### config.mk
export PLATFORM = ihp-sg13g2
export DESIGN_NAME = cluster_frame_collector
export DESIGN_NICKNAME = d
export VERILOG_FILES = /design/src/rtl/cluster_frame_collector_pkg.sv /design/src/rtl/cluster_slot_fill.sv /design/src/rtl/cluster_frame_collector.sv
export SDC_FILE = /design/constraint.sdc
export NUM_CORES = 1
export LEC_CHECK = 0
export BUFFER_PORTS_ARGS = -buffer_cell sg13g2_buf_2
export CORE_MARGIN = 22
export CORE_UTILIZATION = 45
export DETAILED_ROUTE_END_ITERATION = 16
export PLACE_DENSITY = 0.66
export SYNTH_ARGS = -nofsm -noshare
export SYNTH_HDL_FRONTEND = slang
export SYNTH_SLANG_ARGS = --single-unit
### constraint.sdc
create_clock -name clock -period 1.9 [get_ports clock]
set_input_delay 0.38 -clock clock [delete_from_list [all_inputs] [get_ports clock]]
set_output_delay 0.38 -clock clock [all_outputs]
set_load 0.01 [all_outputs]
### src/rtl/cluster_frame_collector_pkg.sv
// Shared definitions for the cluster frame collector.
// Holds the default field widths and the cluster word layout {vpf, cnt, adr}.
// Also holds the field offsets, the idle word and the pass-tracking FSM state codes.
package cluster_frame_collector_pkg;

  localparam int CL_MXKEYBITS = 8;
  localparam int CL_MXCNTB    = 3;

  // Cluster word layout at the default widths: {vpf, cnt, adr}
  localparam int CL_W       = 1 + CL_MXCNTB + CL_MXKEYBITS;
  localparam int CL_ADR_LSB = 0;
  localparam int CL_CNT_LSB = CL_MXKEYBITS;
  localparam int CL_VPF_BIT = CL_MXKEYBITS + CL_MXCNTB;

  // Empty slot: not valid, zero size, all-ones address
  localparam logic [CL_W-1:0] CL_IDLE = {1'b0, {CL_MXCNTB{1'b0}}, {CL_MXKEYBITS{1'b1}}};

  // Pass-tracking FSM states
  localparam logic [0:0] ST_HUNT    = 1'b0;
  localparam logic [0:0] ST_COLLECT = 1'b1;

endpackage

### src/rtl/cluster_slot_fill.sv
// Cluster slot accumulator for one frame.
// Appends valid candidates in arrival order and saturates at MXCLUSTERS, raising a sticky overflow bit.
// Ports:
//   clock, reset_n : clock, async active-low reset
//   restart        : treat the accumulator as empty before this cycle's write
//   wr, cand       : append cand this cycle
//   flush          : leave the accumulator empty after this cycle
//   slots_nxt, fill_nxt, ovf_nxt : accumulator contents including this cycle's write
module cluster_slot_fill #(
  parameter int MXCLUSTERS = 8,
  parameter int W          = 12,
  parameter int NCLB       = 4,
  parameter logic [W-1:0] IDLE = {W{1'b1}}
) (
  input  logic                    clock,
  input  logic                    reset_n,
  input  logic                    restart,
  input  logic                    wr,
  input  logic                    flush,
  input  logic [W-1:0]            cand,
  output logic [MXCLUSTERS*W-1:0] slots_nxt,
  output logic [NCLB-1:0]         fill_nxt,
  output logic                    ovf_nxt
);

  localparam logic [NCLB-1:0] FULL = NCLB'(MXCLUSTERS);

  logic [MXCLUSTERS*W-1:0] slots_r;
  logic [NCLB-1:0]         fill_r;
  logic                    ovf_r;
  logic [MXCLUSTERS*W-1:0] base_slots;
  logic [NCLB-1:0]         base_fill;
  logic                    base_ovf;

  // Next accumulator contents: optional restart, then saturating append
  always_comb begin
    base_slots = {MXCLUSTERS{IDLE}};
    base_fill  = {NCLB{1'b0}};
    base_ovf   = 1'b0;
    if (!restart) begin
      base_slots = slots_r;
      base_fill  = fill_r;
      base_ovf   = ovf_r;
    end else begin
      base_slots = {MXCLUSTERS{IDLE}};
    end
    slots_nxt = base_slots;
    fill_nxt  = base_fill;
    ovf_nxt   = base_ovf;
    if (wr) begin
      if (base_fill == FULL) begin
        // No room left: drop the candidate, remember the loss
        ovf_nxt = 1'b1;
      end else begin
        for (int k = 0; k < MXCLUSTERS; k++) begin
          if (base_fill == NCLB'(k)) begin
            slots_nxt[k*W +: W] = cand;
          end else begin
            slots_nxt[k*W +: W] = base_slots[k*W +: W];
          end
        end
        fill_nxt = base_fill + {{(NCLB-1){1'b0}}, 1'b1};
      end
    end else begin
      fill_nxt = base_fill;
    end
  end

  // Accumulator registers
  always_ff @(posedge clock or negedge reset_n) begin
    if (!reset_n) begin
      slots_r <= {MXCLUSTERS{IDLE}};
      fill_r  <= {NCLB{1'b0}};
      ovf_r   <= 1'b0;
    end else if (flush) begin
      slots_r <= {MXCLUSTERS{IDLE}};
      fill_r  <= {NCLB{1'b0}};
      ovf_r   <= 1'b0;
    end else begin
      slots_r <= slots_nxt;
      fill_r  <= fill_nxt;
      ovf_r   <= ovf_nxt;
    end
  end

endmodule

### src/rtl/cluster_frame_collector.sv
// Groups NPASS consecutive encoder passes into one frame and packs the valid clusters into MXCLUSTERS slots.
// Ports:
//   clock, reset_n            : clock, async active-low reset
//   pass_i, vpf_i, adr_i, cnt_i : one encoder candidate per clock with its pass tag
//   clusters_o                : packed slots, slot k at [k*W +: W], word {vpf, cnt, adr}
//   ncl_o                     : number of valid slots in the presented frame
//   frame_valid_o             : one-clock strobe when a new frame is presented
//   overflow_o                : presented frame had more candidates than slots
//   sync_err_o                : one-clock strobe on a pass sequence violation
module cluster_frame_collector
  import cluster_frame_collector_pkg::*;
#(
  parameter int MXCLUSTERS = 8,
  parameter int MXKEYBITS  = CL_MXKEYBITS,
  parameter int MXCNTB     = CL_MXCNTB,
  parameter int NPASS      = 8,
  parameter int PASSB      = 3,
  parameter int NCLB       = 4
) (
  input  logic                                          clock,
  input  logic                                          reset_n,
  input  logic [PASSB-1:0]                              pass_i,
  input  logic                                          vpf_i,
  input  logic [MXKEYBITS-1:0]                          adr_i,
  input  logic [MXCNTB-1:0]                             cnt_i,
  output logic [MXCLUSTERS*(1+MXCNTB+MXKEYBITS)-1:0]    clusters_o,
  output logic [NCLB-1:0]                               ncl_o,
  output logic                                          frame_valid_o,
  output logic                                          overflow_o,
  output logic                                          sync_err_o
);

  localparam int W = 1 + MXCNTB + MXKEYBITS;
  localparam logic [W-1:0]     IDLE      = {1'b0, {MXCNTB{1'b0}}, {MXKEYBITS{1'b1}}};
  localparam logic [PASSB-1:0] PASS_ZERO = {PASSB{1'b0}};
  localparam logic [PASSB-1:0] PASS_ONE  = PASSB'(1);
  localparam logic [PASSB-1:0] PASS_LAST = PASSB'(NPASS - 1);

  logic [0:0]              state_r, state_nxt;
  logic [PASSB-1:0]        expected_r, expected_nxt;
  logic                    restart, wr, flush, frame_done, sync_err_nxt;
  logic [W-1:0]            cand;
  logic [MXCLUSTERS*W-1:0] slots_nxt;
  logic [NCLB-1:0]         fill_nxt;
  logic                    ovf_nxt;

  assign cand = {vpf_i, cnt_i, adr_i};

  cluster_slot_fill #(
    .MXCLUSTERS (MXCLUSTERS),
    .W          (W),
    .NCLB       (NCLB),
    .IDLE       (IDLE)
  ) u_slot_fill (
    .clock     (clock),
    .reset_n   (reset_n),
    .restart   (restart),
    .wr        (wr),
    .flush     (flush),
    .cand      (cand),
    .slots_nxt (slots_nxt),
    .fill_nxt  (fill_nxt),
    .ovf_nxt   (ovf_nxt)
  );

  // Pass tracking: decide accumulator action, frame completion and sync errors
  always_comb begin
    state_nxt    = state_r;
    expected_nxt = expected_r;
    restart      = 1'b0;
    wr           = 1'b0;
    flush        = 1'b0;
    frame_done   = 1'b0;
    sync_err_nxt = 1'b0;
    case (state_r)
      ST_HUNT: begin
        if (pass_i == PASS_ZERO) begin
          restart      = 1'b1;
          wr           = vpf_i;
          state_nxt    = ST_COLLECT;
          expected_nxt = PASS_ONE;
        end else begin
          state_nxt = ST_HUNT;
        end
      end
      ST_COLLECT: begin
        if (pass_i == expected_r) begin
          wr = vpf_i;
          if (pass_i == PASS_LAST) begin
            // Frame is published from the combinational view, so the accumulator can empty now
            frame_done   = 1'b1;
            flush        = 1'b1;
            state_nxt    = ST_HUNT;
            expected_nxt = PASS_ZERO;
          end else begin
            expected_nxt = expected_r + PASS_ONE;
          end
        end else begin
          sync_err_nxt = 1'b1;
          if (pass_i == PASS_ZERO) begin
            // Out-of-order pass 0 is itself a valid frame start
            restart      = 1'b1;
            wr           = vpf_i;
            expected_nxt = PASS_ONE;
          end else begin
            flush        = 1'b1;
            state_nxt    = ST_HUNT;
            expected_nxt = PASS_ZERO;
          end
        end
      end
      default: begin
        flush        = 1'b1;
        state_nxt    = ST_HUNT;
        expected_nxt = PASS_ZERO;
      end
    endcase
  end

  // FSM state and expected pass tag
  always_ff @(posedge clock or negedge reset_n) begin
    if (!reset_n) begin
      state_r    <= ST_HUNT;
      expected_r <= PASS_ZERO;
    end else begin
      state_r    <= state_nxt;
      expected_r <= expected_nxt;
    end
  end

  // Output registers: frame fields hold between completed frames, strobes last one clock
  always_ff @(posedge clock or negedge reset_n) begin
    if (!reset_n) begin
      clusters_o    <= {MXCLUSTERS{IDLE}};
      ncl_o         <= {NCLB{1'b0}};
      overflow_o    <= 1'b0;
      frame_valid_o <= 1'b0;
      sync_err_o    <= 1'b0;
    end else begin
      if (frame_done) begin
        clusters_o <= slots_nxt;
        ncl_o      <= fill_nxt;
        overflow_o <= ovf_nxt;
      end
      frame_valid_o <= frame_done;
      sync_err_o    <= sync_err_nxt;
    end
  end

endmodule

======== Word level (Yosys, flattened, before mapping) ========
Index checks and enable logic that the tools add are counted.
cells by class
  add/subtract/negate cells ............... 2
  equal/unequal tests ..................... 11
  mux-type cells .......................... 42
  bitwise logic cells ..................... 1
  reduce and logical (&&, ||, !) cells .... 2
operator list
  operator                                             count
  two-way mux 96 bit                                   4
  two-way mux 12 bit                                   8
  two-way mux 1 bit                                    19
  equality test 4 x 3 -> 1 bit, second input constant  4
  two-way mux 4 bit                                    4
  two-way mux 3 bit                                    3
  equality test 4 x 2 -> 1 bit, second input constant  2
  one-hot mux 1 bit (2 select lines)                   3
  one-hot mux 3 bit (2 select lines)                   1
  adder 4 x 1 -> 4 bit, second input constant          1
  equality test 4 x 1 -> 1 bit, second input constant  1
  equality test 4 bit, second input constant           1
  logical NOT 4 bit                                    1
  adder 3 x 1 -> 3 bit, second input constant          1
  equality test 3 bit                                  1
  equality test 3 bit, second input constant           1
  logical NOT 3 bit                                    1
  != test 2 bit, second input constant                 1
  inverter 1 bit                                       1
storage, ports and cells
  register bits ........................... 208
  input port bits ......................... 17
  output and inout port bits .............. 103
  word-level logic and storage cells ...... 68

======== Longest topological paths before layout ========
Gate-level depths: netlist of run 1.
  word-level depth ........................ 10
  mapped depth ............................ 9
  mapped depth without buffers ............ 6

======== Hierarchy ========
A second synthesis of run 1 with hierarchy kept.
second synthesis, totals
  cell total of the unflattened synthesis .. 881
  area, all modules ....................... 17,303.6 um^2
modules (own cells, without submodules)
  module                   instances  cells an instance  area an instance (um^2)  sequential area each (um^2)
  cluster_slot_fill        1          482                8,993.7                  4,947.9
  cluster_frame_collector  1          399                8,309.9                  5,241.8

======== Worst setup path before layout of run 1 ========
Ideal clock, no wire load.
  path type ............................... input port to flip-flop
  from .................................... input port pass_i[1]
  to ...................................... register clusters_o[93]
  library setup time ...................... 0.126 ns
  arrival ................................. 1.446 ns
  required time ........................... 1.774 ns
  setup slack ............................. 0.328 ns
  stages .................................. 8
  path buffers ............................ 3
  cell sequence ........................... buf_4 > xor2_1 > nor4_2 > buf_8 > mux2_1 > buf_8 > a22oi_1 > a21oi_1
on the way
  longest elaborated chain between the ends .. 9
  elaborated cells between the ends (all ways) .. 19
  those cells by class .................... eq/ne (4); mux (14); reduce/logical (1)
ends and longest elaborated chain
  item                                RTL line                                                       RTL
  start: declaration                  cluster_frame_collector.sv:22                                  input logic [PASSB-1:0] pass_i,
  logical NOT 3 bit                   cluster_frame_collector.sv:77, cluster_frame_collector.sv:100
  two-way mux 1 bit                   cluster_frame_collector.sv:77, cluster_frame_collector.sv:100
  two-way mux 1 bit                   cluster_frame_collector.sv:87                                  if (pass_i == expected_r) begin
  one-hot mux 1 bit (2 select lines)  cluster_frame_collector.sv:75                                  case (state_r)
  two-way mux 4 bit                   cluster_slot_fill.sv:40                                        if (!restart) begin
  equality test 4 x 3 -> 1 bit        cluster_slot_fill.sv:56                                        if (base_fill == NCLB'(k)) begin
  two-way mux 12 bit                  cluster_slot_fill.sv:56
  two-way mux 96 bit                  cluster_slot_fill.sv:51                                        if (base_fill == FULL) begin
  two-way mux 96 bit                  cluster_slot_fill.sv:50                                        if (wr) begin
  end signal: assignment              cluster_frame_collector.sv:134                                 clusters_o <= {MXCLUSTERS{IDLE}};
  end signal: assignment              cluster_frame_collector.sv:141                                 clusters_o <= slots_nxt;
  end: declaration                    cluster_frame_collector.sv:26                                  output logic [MXCLUSTERS*(1+MXCNTB+MXKEYBITS)-1:0] clusters_o,
Parallel ways exist; a longest one is shown, timed or not.
A chain may end at the register's enable or synchronous reset.

======== Worst setup path in the final report of run 1 ========
  from .................................... register expected_r[0]
  to ...................................... register u_slot_fill.slots_r[60]
on the way
  longest elaborated chain between the ends .. 9
  elaborated cells between the ends (all ways) .. 15
  those cells by class .................... eq/ne (3); mux (12)
ends and longest elaborated chain
  item                                RTL line                        RTL
  start: declaration                  cluster_frame_collector.sv:40   logic [PASSB-1:0] expected_r, expected_nxt;
  start signal: assignment            cluster_frame_collector.sv:127  expected_r <= expected_nxt;
  equality test 3 bit (*)             cluster_frame_collector.sv:87
  two-way mux 1 bit                   cluster_frame_collector.sv:87
  one-hot mux 1 bit (2 select lines)  cluster_frame_collector.sv:75
  two-way mux 4 bit                   cluster_slot_fill.sv:40
  equality test 4 x 3 -> 1 bit        cluster_slot_fill.sv:56
  two-way mux 12 bit                  cluster_slot_fill.sv:56
  two-way mux 96 bit                  cluster_slot_fill.sv:51
  two-way mux 96 bit                  cluster_slot_fill.sv:50
  two-way mux 96 bit (*)              cluster_slot_fill.sv:75         end else if (flush) begin
  end signal: assignment              cluster_slot_fill.sv:72         slots_r <= {MXCLUSTERS{IDLE}};
  end signal: assignment              cluster_slot_fill.sv:76         slots_r <= {MXCLUSTERS{IDLE}};
  end signal: assignment              cluster_slot_fill.sv:80         slots_r <= slots_nxt;
  end: declaration                    cluster_slot_fill.sv:28         logic [MXCLUSTERS*W-1:0] slots_r;
Every way passes the cells marked *; elsewhere a longest branch is shown, timed or not.

==> impl_metrics.env, run 1 <==
export IMPL_whs_ps=282
export IMPL_maxCapViolCount=0
export IMPL_ant_nets=0
export IMPL_avgSynthCellArea_um2=18.8
export IMPL_crit_cells=6
export IMPL_synthCells=885
export IMPL_num_rows=50
export IMPL_drv_fanout=0
export IMPL_place_congestion=0.500
export IMPL_reg2regPathDepth=6
export IMPL_synth_cell_types=31
export IMPL_synthXorXnorAreaFrac_pct=0.524
export IMPL_grt_pass1_wl_mm=51.3
export IMPL_hold_path_cell_count=2
export IMPL_maxSlewHeadroom_pct=83.4
export IMPL_nNetsFinal=1118
export IMPL_die_h_um=236
export IMPL_grt_max_degree=9
export IMPL_setup_worst_path_class="register to register"
export IMPL_syn_area_mm2=0.0166
export IMPL_dieArea_mm2=0.0558
export IMPL_cts_buffer_depth=3
export IMPL_taps=0
export IMPL_cts_resized=0
export IMPL_cpMostUsedCell="nor2_1"
export IMPL_setup_tns_ps=0
export IMPL_critical_path_required_ps=2070
export IMPL_hp_start="ncl_o[0]"
export IMPL_clkSinkCount=208
export IMPL_tritoncts="done"
export IMPL_fin_util_pct=53.5
export IMPL_grt_pass1_vias=7273
export IMPL_hold_class="register to register"
export IMPL_syn_num_nets=902
export IMPL_fillCellCount=2001
export IMPL_antenna_found_initial=0
export IMPL_boundaryPins=120
export IMPL_crit_fanout=8
export IMPL_p_int_mw=10.0
export IMPL_initial_utilization_pct=45.8
export IMPL_setup_worst_path_start_class="register"
export IMPL_routedWlPerCell_um=30.7
export IMPL_min_period_over_period_pct=85.1
export IMPL_finalClockSkew_ps=9.10
export IMPL_switching_share_pct=20.4
export IMPL_ys_ff_latch=208
export IMPL_h_tree_depth=2
export IMPL_wirelength_mm=33.8
export IMPL_multi_input_area_mm2=0.00507
export IMPL_coreArea_mm2=0.0363
export IMPL_switchingPower_mw=2.58
export IMPL_synth_warnings=1
export IMPL_worst_slew_pin_slew_ps=416
export IMPL_finalSetupViolCount=0
export IMPL_clk_latency_ps=300
export IMPL_power_frac_seq_pct=56.8
export IMPL_vias=6888
export IMPL_cp_arrival_ps=1780
export IMPL_synth_ff_type="dfrbpq_1"
export IMPL_final_common_cell="dfrbpq_1"
export IMPL_drt_pass1_iter_count=4
export IMPL_cts_buffers=31
export IMPL_rr_startpoint="expected_r[0]"
export IMPL_crit_family="simple AND/OR/NAND/NOR gates"
export IMPL_clk_pin_slew_worst_paths_ps=30
export IMPL_cp_cell_sequence="xor2_1 -> or3_1 -> nor2_1 -> buf_1 -> a22oi_1 -> nor2_1"
export IMPL_rsz0062_at_grt="no"
export IMPL_dp_hpwl_mm=26.1
export IMPL_slew_viol_final=0
export IMPL_vias_per_cell=6.26
export IMPL_synth_compound_area_share_pct=12.6
export IMPL_ir_drop_v=0.00814
export IMPL_drc_errors=0
export IMPL_grt_ovfl_total=0
export IMPL_layout_common_cells="208 x dfrbpq_1, 189 x nor2_1, 139 x buf_2"
export IMPL_status="completed"
export IMPL_clkPwrFrac_pct=28.2
export IMPL_hold_viol=0
export IMPL_cpPeakStageDelay_ps=320
export IMPL_die_w_um=236
export IMPL_crit_start="expected_r[0]"
export IMPL_fmax_mhz=618
export IMPL_grt_usage_pct=7.92
export IMPL_power_total_mw=12.6
export IMPL_cts_setup_buffers=0
export IMPL_cts_hold_buf=0
export IMPL_ys_seq_area_share_pct=61.3
export IMPL_cts_root_buf="buf_8"
export IMPL_end_kind="register"
export IMPL_seqCellArea_mm2=0.0102
export IMPL_synth_comb_area_leader="simple AND/OR/NAND/NOR gates"
export IMPL_power_leakage_nw=1170
export IMPL_diodes=0
export IMPL_syn2layout_area_growth_pct=16.6
export IMPL_synth_simple_area_share_pct=13.6
export IMPL_synthMuxAreaShare_pct=3.71
export IMPL_fin_crit_ps=1620
export IMPL_p_per_area_mw_per_mm2=651
export IMPL_critPathSlowestCell="nor2_1"
export IMPL_p_comb_share_pct=15.1
export IMPL_final_layout_size_suffix_gt1_share_pct=17.5
export IMPL_portBuffers=119
export IMPL_cp_num_buf_inv=1
export IMPL_drt_initial_drc_count=328
==> stage by stage <==
step                instance area [um^2]  cells  setup slack, ps
floorplan                          16600    885              328
global placement                   18000   1068              136
detailed placement                 18000   1068             93.4
CTS                                19400   1101              323
global route                       19400   1101              170
finish                             19400   1101              283
==> state kept, by name, summed over array words and instances (netlist names) <==
signal and cells:
clusters_o 96, expected_r 3, frame_valid_o 1, ncl_o 4, overflow_o 1, state_r 1, sync_err_o 1, u_slot_fill.fill_r 4
u_slot_fill.ovf_r 1, u_slot_fill.slots_r 96
==> path summary, 6_finish.rpt <==
check                                     endpoint  slack [ps]
setup / recovery           u_slot_fill.slots_r[60]         280
hold / removal                            ncl_o[0]         280
setup reg to reg           u_slot_fill.slots_r[60]         280
hold reg to reg                           ncl_o[0]         280
max in group asynchronous           clusters_o[68]         920
min in group asynchronous  u_slot_fill.slots_r[57]         370
==> layout make-up <==
cell class | count | share of cell area (%)
Clock buffer | 33 | 7.15
Inverter | 79 | 2.24
Multi-Input combinational cell | 528 | 26.1
Sequential cell | 208 | 52.5
Timing Repair Buffer | 253 | 11.9
==> routing by layer <==
layer	vias to the layer above	track usage, %	routed length, um
Metal5	-	0	32
Metal3	106	12.6	15100
Metal2	3194	19.9	18300
Metal1	3586	-	-
Metal4	2	0	423
==> cell families (layout without fill, tap and decap cells) <==
group | after synthesis | in the layout
AND/OR/NAND/NOR | 281 | 281
AO/OA/AOI/OAI | 207 | 207
multiplexers | 34 | 34
flip-flops | 208 | 208
buffers and inverters | 149 | 365
XOR/XNOR | 6 | 6
==> worst min-delay path: stages (launching register included) <==
cell and delay (ps):
dfrbpq_1 180, nand2_1 40, o21ai_1 40
==> cells in the mapped netlist (3+ instances only) <==
cell / count / area, um^2
and3_1: 11 / 140
nor4_1: 3 / 32.7
nand2_1: 35 / 254
nand2b_1: 5 / 45.4
a21oi_1: 72 / 653
buf_2: 27 / 245
inv_1: 78 / 425
nand3_1: 6 / 54.4
nor2_1: 189 / 1370
buf_8: 21 / 495
and2_1: 10 / 90.7
a221oi_1: 12 / 174
buf_4: 5 / 72.6
or3_1: 3 / 38.1
o21ai_1: 36 / 327
nor3_1: 5 / 45.4
xor2_1: 6 / 87.1
dfrbpq_1: 208 / 10200
mux2_1: 34 / 617
nor4_2: 3 / 65.3
buf_1: 17 / 123
nand3b_1: 4 / 50.8
a22oi_1: 85 / 922
==> power by group through the flow <==
stage          combinational (mW)  clock [mW]  sequential [mW]
2_1_floorplan               0.996           0             7.16
3_3_place_gp                 1.92           0             7.22
3_5_place_dp                 1.95           0             7.22
4_1_cts                      1.95        3.59             7.18
5_1_grt                      2.14        3.73             7.22
6_report                     1.90        3.56             7.17
No activity file was read; power rests on OpenSTA's default activity.
==> run 2, diff against run 1 <==
SYNTH_HIERARCHICAL = 1   (was not set)
==> impl_metrics.env, run 2 <==
export IMPL_status="completed"
export IMPL_antenna_found_initial=0
export IMPL_ant_nets=0
export IMPL_cp_arrival_ps=1900
export IMPL_min_period_over_period_pct=91.0
export IMPL_vias=6511
export IMPL_drc_errors=0
export IMPL_coreArea_mm2=0.0378
export IMPL_vias_per_cell=5.87
export IMPL_clk_pin_slew_worst_paths_ps=30
export IMPL_grt_pass1_wl_mm=49.4
export IMPL_grt_pass1_vias=7049
export IMPL_cts_buffers=31
export IMPL_drv_fanout=0
export IMPL_setup_worst_path_start_class="register"
export IMPL_rsz0062_at_grt="no"
export IMPL_clkSinkCount=208
export IMPL_syn_area_mm2=0.0173
export IMPL_hold_class="register to register"
export IMPL_worst_slew_pin_slew_ps=249
export IMPL_ir_drop_v=0.00512
export IMPL_synth_top_cells_by_count="208 x dfrbpq_1, 132 x nor2_1, 121 x mux2_1"
export IMPL_place_congestion=0.543
export IMPL_layout_common_cells="208 x dfrbpq_1, 141 x buf_2, 132 x nor2_1"
export IMPL_cpPeakStageDelay_ps=240
export IMPL_boundaryPins=120
export IMPL_setup_worst_path_class="register to register"
export IMPL_grt_max_degree=9
export IMPL_grt_usage_pct=7.31
export IMPL_slew_viol_final=0
export IMPL_critPathSlowestCell="dfrbpq_1"
export IMPL_hold_viol=0
export IMPL_placed_cells=1077
export IMPL_top_regs="clusters_o: 96 flops, u_slot_fill/slots_r: 96 flops"
export IMPL_ys_seq_area_share_pct=58.9
export IMPL_finalClockSkew_ps=9.54
export IMPL_tritoncts="done"
export IMPL_crit_family="simple AND/OR/NAND/NOR gates"
export IMPL_die_h_um=240
export IMPL_setup_tns_ps=0
export IMPL_cts_hold_buf=0
export IMPL_dp_slack_ps=12.0
export IMPL_power_leakage_nw=1240
export IMPL_synth_ff_type="dfrbpq_1"
export IMPL_setup_slack_ps=171
export IMPL_fillCellCount=2019
export IMPL_yosysMostFrequentCell="dfrbpq_1"
export IMPL_synthCells=881
export IMPL_instances_no_fill=1110
export IMPL_wl_metal4_um=389
export IMPL_cts_setup_buffers=0
export IMPL_ys_ff_latch=208
export IMPL_cts_root_buf="buf_8"
export IMPL_diodes=0
export IMPL_initial_utilization_pct=45.8
export IMPL_cts_resized=0
export IMPL_final_layout_size_suffix_gt1_share_pct=18.2
export IMPL_cp_num_buf_inv=3
export IMPL_synth_cell_types=30
export IMPL_synth_largest_area_cell="dfrbpq_1"
export IMPL_end_kind="register"
export IMPL_cp_cell_sequence="xnor2_1 -> nand4_1 -> buf_2 -> and2_1 -> nor2_2 -> nand4_1 -> buf_4 -> buf_1 -> mux2_1 -> a21oi_1"
export IMPL_wirelength_metal2_mm=16.6
export IMPL_cpMostUsedCell="nand4_1"
export IMPL_routedWlPerCell_um=28.7
export IMPL_maxCapViolCount=0
export IMPL_h_tree_depth=2
export IMPL_cts_buffer_depth=3
export IMPL_grt_ovfl_total=0
export IMPL_p_per_area_mw_per_mm2=500
export IMPL_fmax_mhz=578
export IMPL_dieArea_mm2=0.0576
export IMPL_clk_latency_ps=300
export IMPL_fin_crit_ps=1730
export IMPL_syn2layout_area_growth_pct=16.2
export IMPL_finalSetupViolCount=0
export IMPL_portBuffers=119
export IMPL_synth_warnings=4
export IMPL_drt_initial_drc_count=313
export IMPL_maxSlewHeadroom_pct=90.1
export IMPL_synth_top_area_share_pct=58.9
export IMPL_taps=0
export IMPL_final_common_cell="dfrbpq_1"
export IMPL_dp_hpwl_mm=23.9
export IMPL_wirelength_mm=31.8
export IMPL_die_w_um=240
export IMPL_crit_fanout=8
export IMPL_critical_path_required_ps=2070
export IMPL_ys_top_cells_by_area="dfrbpq_1 59%, mux2_1 13%, nor2_1 5.5%"
export IMPL_nNetsFinal=1127
export IMPL_syn_num_nets=898
export IMPL_num_rows=51
export IMPL_avgSynthCellArea_um2=19.6
export IMPL_wl_metal3_mm=14.9
export IMPL_drt_pass1_iter_count=4
## run 2: path summary, 6_finish.rpt
path	from	to	slack, ps	depth (start not counted)
worst max-delay path	expected_r[1]	clusters_o[14]	170	10
worst min-delay path	clusters_o[72]	clusters_o[72]	300	2
worst max register to register	expected_r[1]	clusters_o[14]	170	10
worst min register to register	clusters_o[72]	clusters_o[72]	300	2
max in group asynchronous	reset_n	u_slot_fill/slots_r[82]	960	4
min in group asynchronous	reset_n	state_r	320	1
## run 2: metrics by stage
stage / area, um^2 / hold slack (ps) / util (%) / power, mW
2_1_floorplan: 17300 / 281 / - / 6.34
3_3_place_gp: 18700 / 293 / 49.6 / 6.55
3_5_place_dp: 18700 / 294 / 49.6 / 6.55
4_1_cts: 20100 / 302 / 53.2 / 10.1
5_1_grt: 20100 / 306 / 53.2 / 10.3
6_report: 20100 / 301 / 53.2 / 10.0
## run 2: layout make-up
type | instances | area [um^2] | area share, %
Timing Repair Buffer | 266 | 2450 | 12.2
Inverter | 78 | 425 | 2.11
Clock buffer | 33 | 1390 | 6.90
Sequential cell | 208 | 10200 | 50.7
Multi-Input combinational cell | 525 | 5640 | 28.1
## run 2: report_power, final
| part | internal, mW | switching, mW |
|---|---|---|
| logic | 0.147 | 0.248 |
| registers | 6.07 | 0.0351 |
| clock network | 2.32 | 1.22 |
| total | 8.54 | 1.51 |
## run 2: per-layer routing
metal | vias up | GRT usage [%] | part of all wire [%]
Metal5 | - | 0 | 0
Metal4 | 0 | 0 | 1.2
Metal3 | 57 | 12.2 | 47
Metal2 | 2984 | 17.6 | 52
Metal1 | 3470 | - | -
## run 2: cell families after synthesis
kind of cell / count (synthesis) / synth area share (%)
simple gates: 298 / 13.9
flops: 208 / 58.9
buf+inv: 148 / 8.49
mux: 121 / 12.7
compound gates: 100 / 5.52
xor+xnor: 6 / 0.503
## run 2: tightest hold or removal path: stages, from the launching register on
cell      delay (ps)
dfrbpq_1         180
nor2_1            60
a21oi_1           30
==> run 3, diff against run 2 <==
CORE_UTILIZATION = 50   (was 45)
PLACE_DENSITY = 0.73   (was 0.66)
==> impl_metrics.env, run 3 (same netlist as run 2, synthesis figures left out) <==
export IMPL_cp_arrival_ps=1870
export IMPL_grt_max_degree=9
export IMPL_diodes=0
export IMPL_switchingPower_mw=1.51
export IMPL_boundaryPins=120
export IMPL_cts_setup_buffers=0
export IMPL_place_congestion=0.508
export IMPL_die_w_um=230
export IMPL_critical_path_required_ps=2070
export IMPL_end_kind="register"
export IMPL_cts_hold_buf=0
export IMPL_finalSetupViolCount=0
export IMPL_routedWlPerCell_um=28.3
export IMPL_clk_latency_ps=300
export IMPL_top_regs="clusters_o: 96 flops, u_slot_fill/slots_r: 96 flops"
export IMPL_final_common_cell="dfrbpq_1"
export IMPL_min_period_over_period_pct=89.4
export IMPL_cts_resized=0
export IMPL_power_leakage_nw=1030
export IMPL_taps=0
export IMPL_final_layout_size_suffix_gt1_share_pct=17.8
export IMPL_drt_initial_drc_count=229
export IMPL_status="completed"
export IMPL_hold_viol=0
export IMPL_antenna_found_initial=0
export IMPL_p_comb_share_pct=3.8
export IMPL_num_rows=49
export IMPL_coreArea_mm2=0.0344
export IMPL_finalClockSkew_ps=12.1
export IMPL_drt_pass1_iter_count=4
export IMPL_fin_area_mm2=0.0200
export IMPL_slew_viol_final=0
export IMPL_fin_crit_ps=1700
export IMPL_clkPwrFrac_pct=35.4
export IMPL_whs_ps=302
export IMPL_clkSinkCount=208
export IMPL_post_dp_cell_area_mm2=0.0186
export IMPL_vias=6571
export IMPL_power_frac_seq_pct=60.8
export IMPL_h_tree_depth=2
export IMPL_switching_share_pct=15.0
export IMPL_dieArea_mm2=0.0529
export IMPL_initial_utilization_pct=50.3
export IMPL_drc_errors=0
export IMPL_clk_pin_slew_worst_paths_ps=30
export IMPL_worst_slew_pin_slew_ps=366
export IMPL_dp_hpwl_mm=23.4
export IMPL_crit_fanout=8
export IMPL_setup_worst_path_class="register to register"
export IMPL_grt_pass1_wl_mm=48.0
export IMPL_nNetsFinal=1123
export IMPL_ant_nets=0
export IMPL_maxSlewHeadroom_pct=85.4
export IMPL_p_int_mw=8.53
export IMPL_fmax_mhz=589
export IMPL_p_per_area_mw_per_mm2=503
export IMPL_cts_buffers=31
export IMPL_cp_cell_sequence="xnor2_1 -> nand4_1 -> o21ai_1 -> and2_1 -> nor2b_2 -> nand3_1 -> buf_2 -> mux2_1 -> a21oi_1"
export IMPL_critPathSlowestCell="dfrbpq_1"
export IMPL_portBuffers=119
export IMPL_syn2layout_area_growth_pct=15.5
export IMPL_rsz0062_at_grt="no"
export IMPL_cpPeakStageDelay_ps=230
export IMPL_fillCellCount=1750
export IMPL_ir_drop_v=0.00736
export IMPL_grt_usage_pct=7.82
export IMPL_setup_worst_path_start_class="register"
export IMPL_layout_common_cells="208 x dfrbpq_1, 145 x buf_2, 132 x nor2_1"
export IMPL_hold_class="register to register"
export IMPL_wirelength_mm=31.3
export IMPL_tritoncts="done"
export IMPL_grt_pass1_vias=6923
export IMPL_vias_per_cell=5.94
export IMPL_drv_fanout=0
export IMPL_cts_root_buf="buf_8"
export IMPL_cts_buffer_depth=3
export IMPL_maxCapViolCount=0
export IMPL_die_h_um=230
export IMPL_grt_ovfl_total=0
run 3: changes by cell type in the layout (fill, tap and decap cells not counted), sizes merged:
cell	before	now
buf	299	295
run 3: path summary, 6_finish.rpt:
path | depth (start not counted) | slack, ps | to | from
max | 9 | 200 | clusters_o[48] | expected_r[1]
min | 2 | 300 | clusters_o[50] | clusters_o[50]
max reg2reg | 9 | 200 | clusters_o[48] | expected_r[1]
min reg2reg | 2 | 300 | clusters_o[50] | clusters_o[50]
max in group asynchronous | 4 | 940 | u_slot_fill/slots_r[39] | reset_n
min in group asynchronous | 2 | 450 | u_slot_fill/slots_r[3] | reset_n
run 3: stage by stage:
stage	power (mW)	util (%)	setup TNS, ps	cells	setup WS [ps]
final	10.0	58.1	0	1106	201
after detailed placement	6.54	54.0	-29.3	1073	-8.28
after global placement	6.53	54.0	0	1070	16.9
after floorplan	6.34	-	0	881	20.8
after global routing	10.3	58.1	0	1106	44.5
after CTS	10.1	58.1	0	1106	188
run 3: metal layers:
| layer | vias to the layer above | track usage [%] | wire (um) |
|---|---|---|---|
| Metal1 | 3452 | - | - |
| Metal2 | 3041 | 19.2 | 16500 |
| Metal3 | 78 | 12.8 | 14400 |
| Metal4 | 0 | 0 | 387 |
| Metal5 | - | 0 | 0 |
run 3: cell type report:
cell class                      count  area, um^2  area share, %
Inverter                           78         425           2.13
Clock buffer                       33        1390           6.95
Timing Repair Buffer              262        2330           11.7
Multi-Input combinational cell    525        5640           28.3
Sequential cell                   208       10200           51.0
run 3: power by group through the flow:
stage               combinational, mW  sequential (mW)  clock (mW)
detailed placement              0.388             6.16           0
CTS                             0.390             6.11        3.59
finish                          0.384             6.11        3.55
global route                    0.430             6.11        3.73
global placement                0.380             6.15           0
floorplan                       0.198             6.15           0
run 3: worst max-delay path, delay by kind of cell (launching register included):
kind / cells / cell delay, ps
xor+xnor: 1 / 130
compound gates: 2 / 140
buf+inv: 1 / 200
mux: 1 / 180
flops: 1 / 230
simple gates: 4 / 680
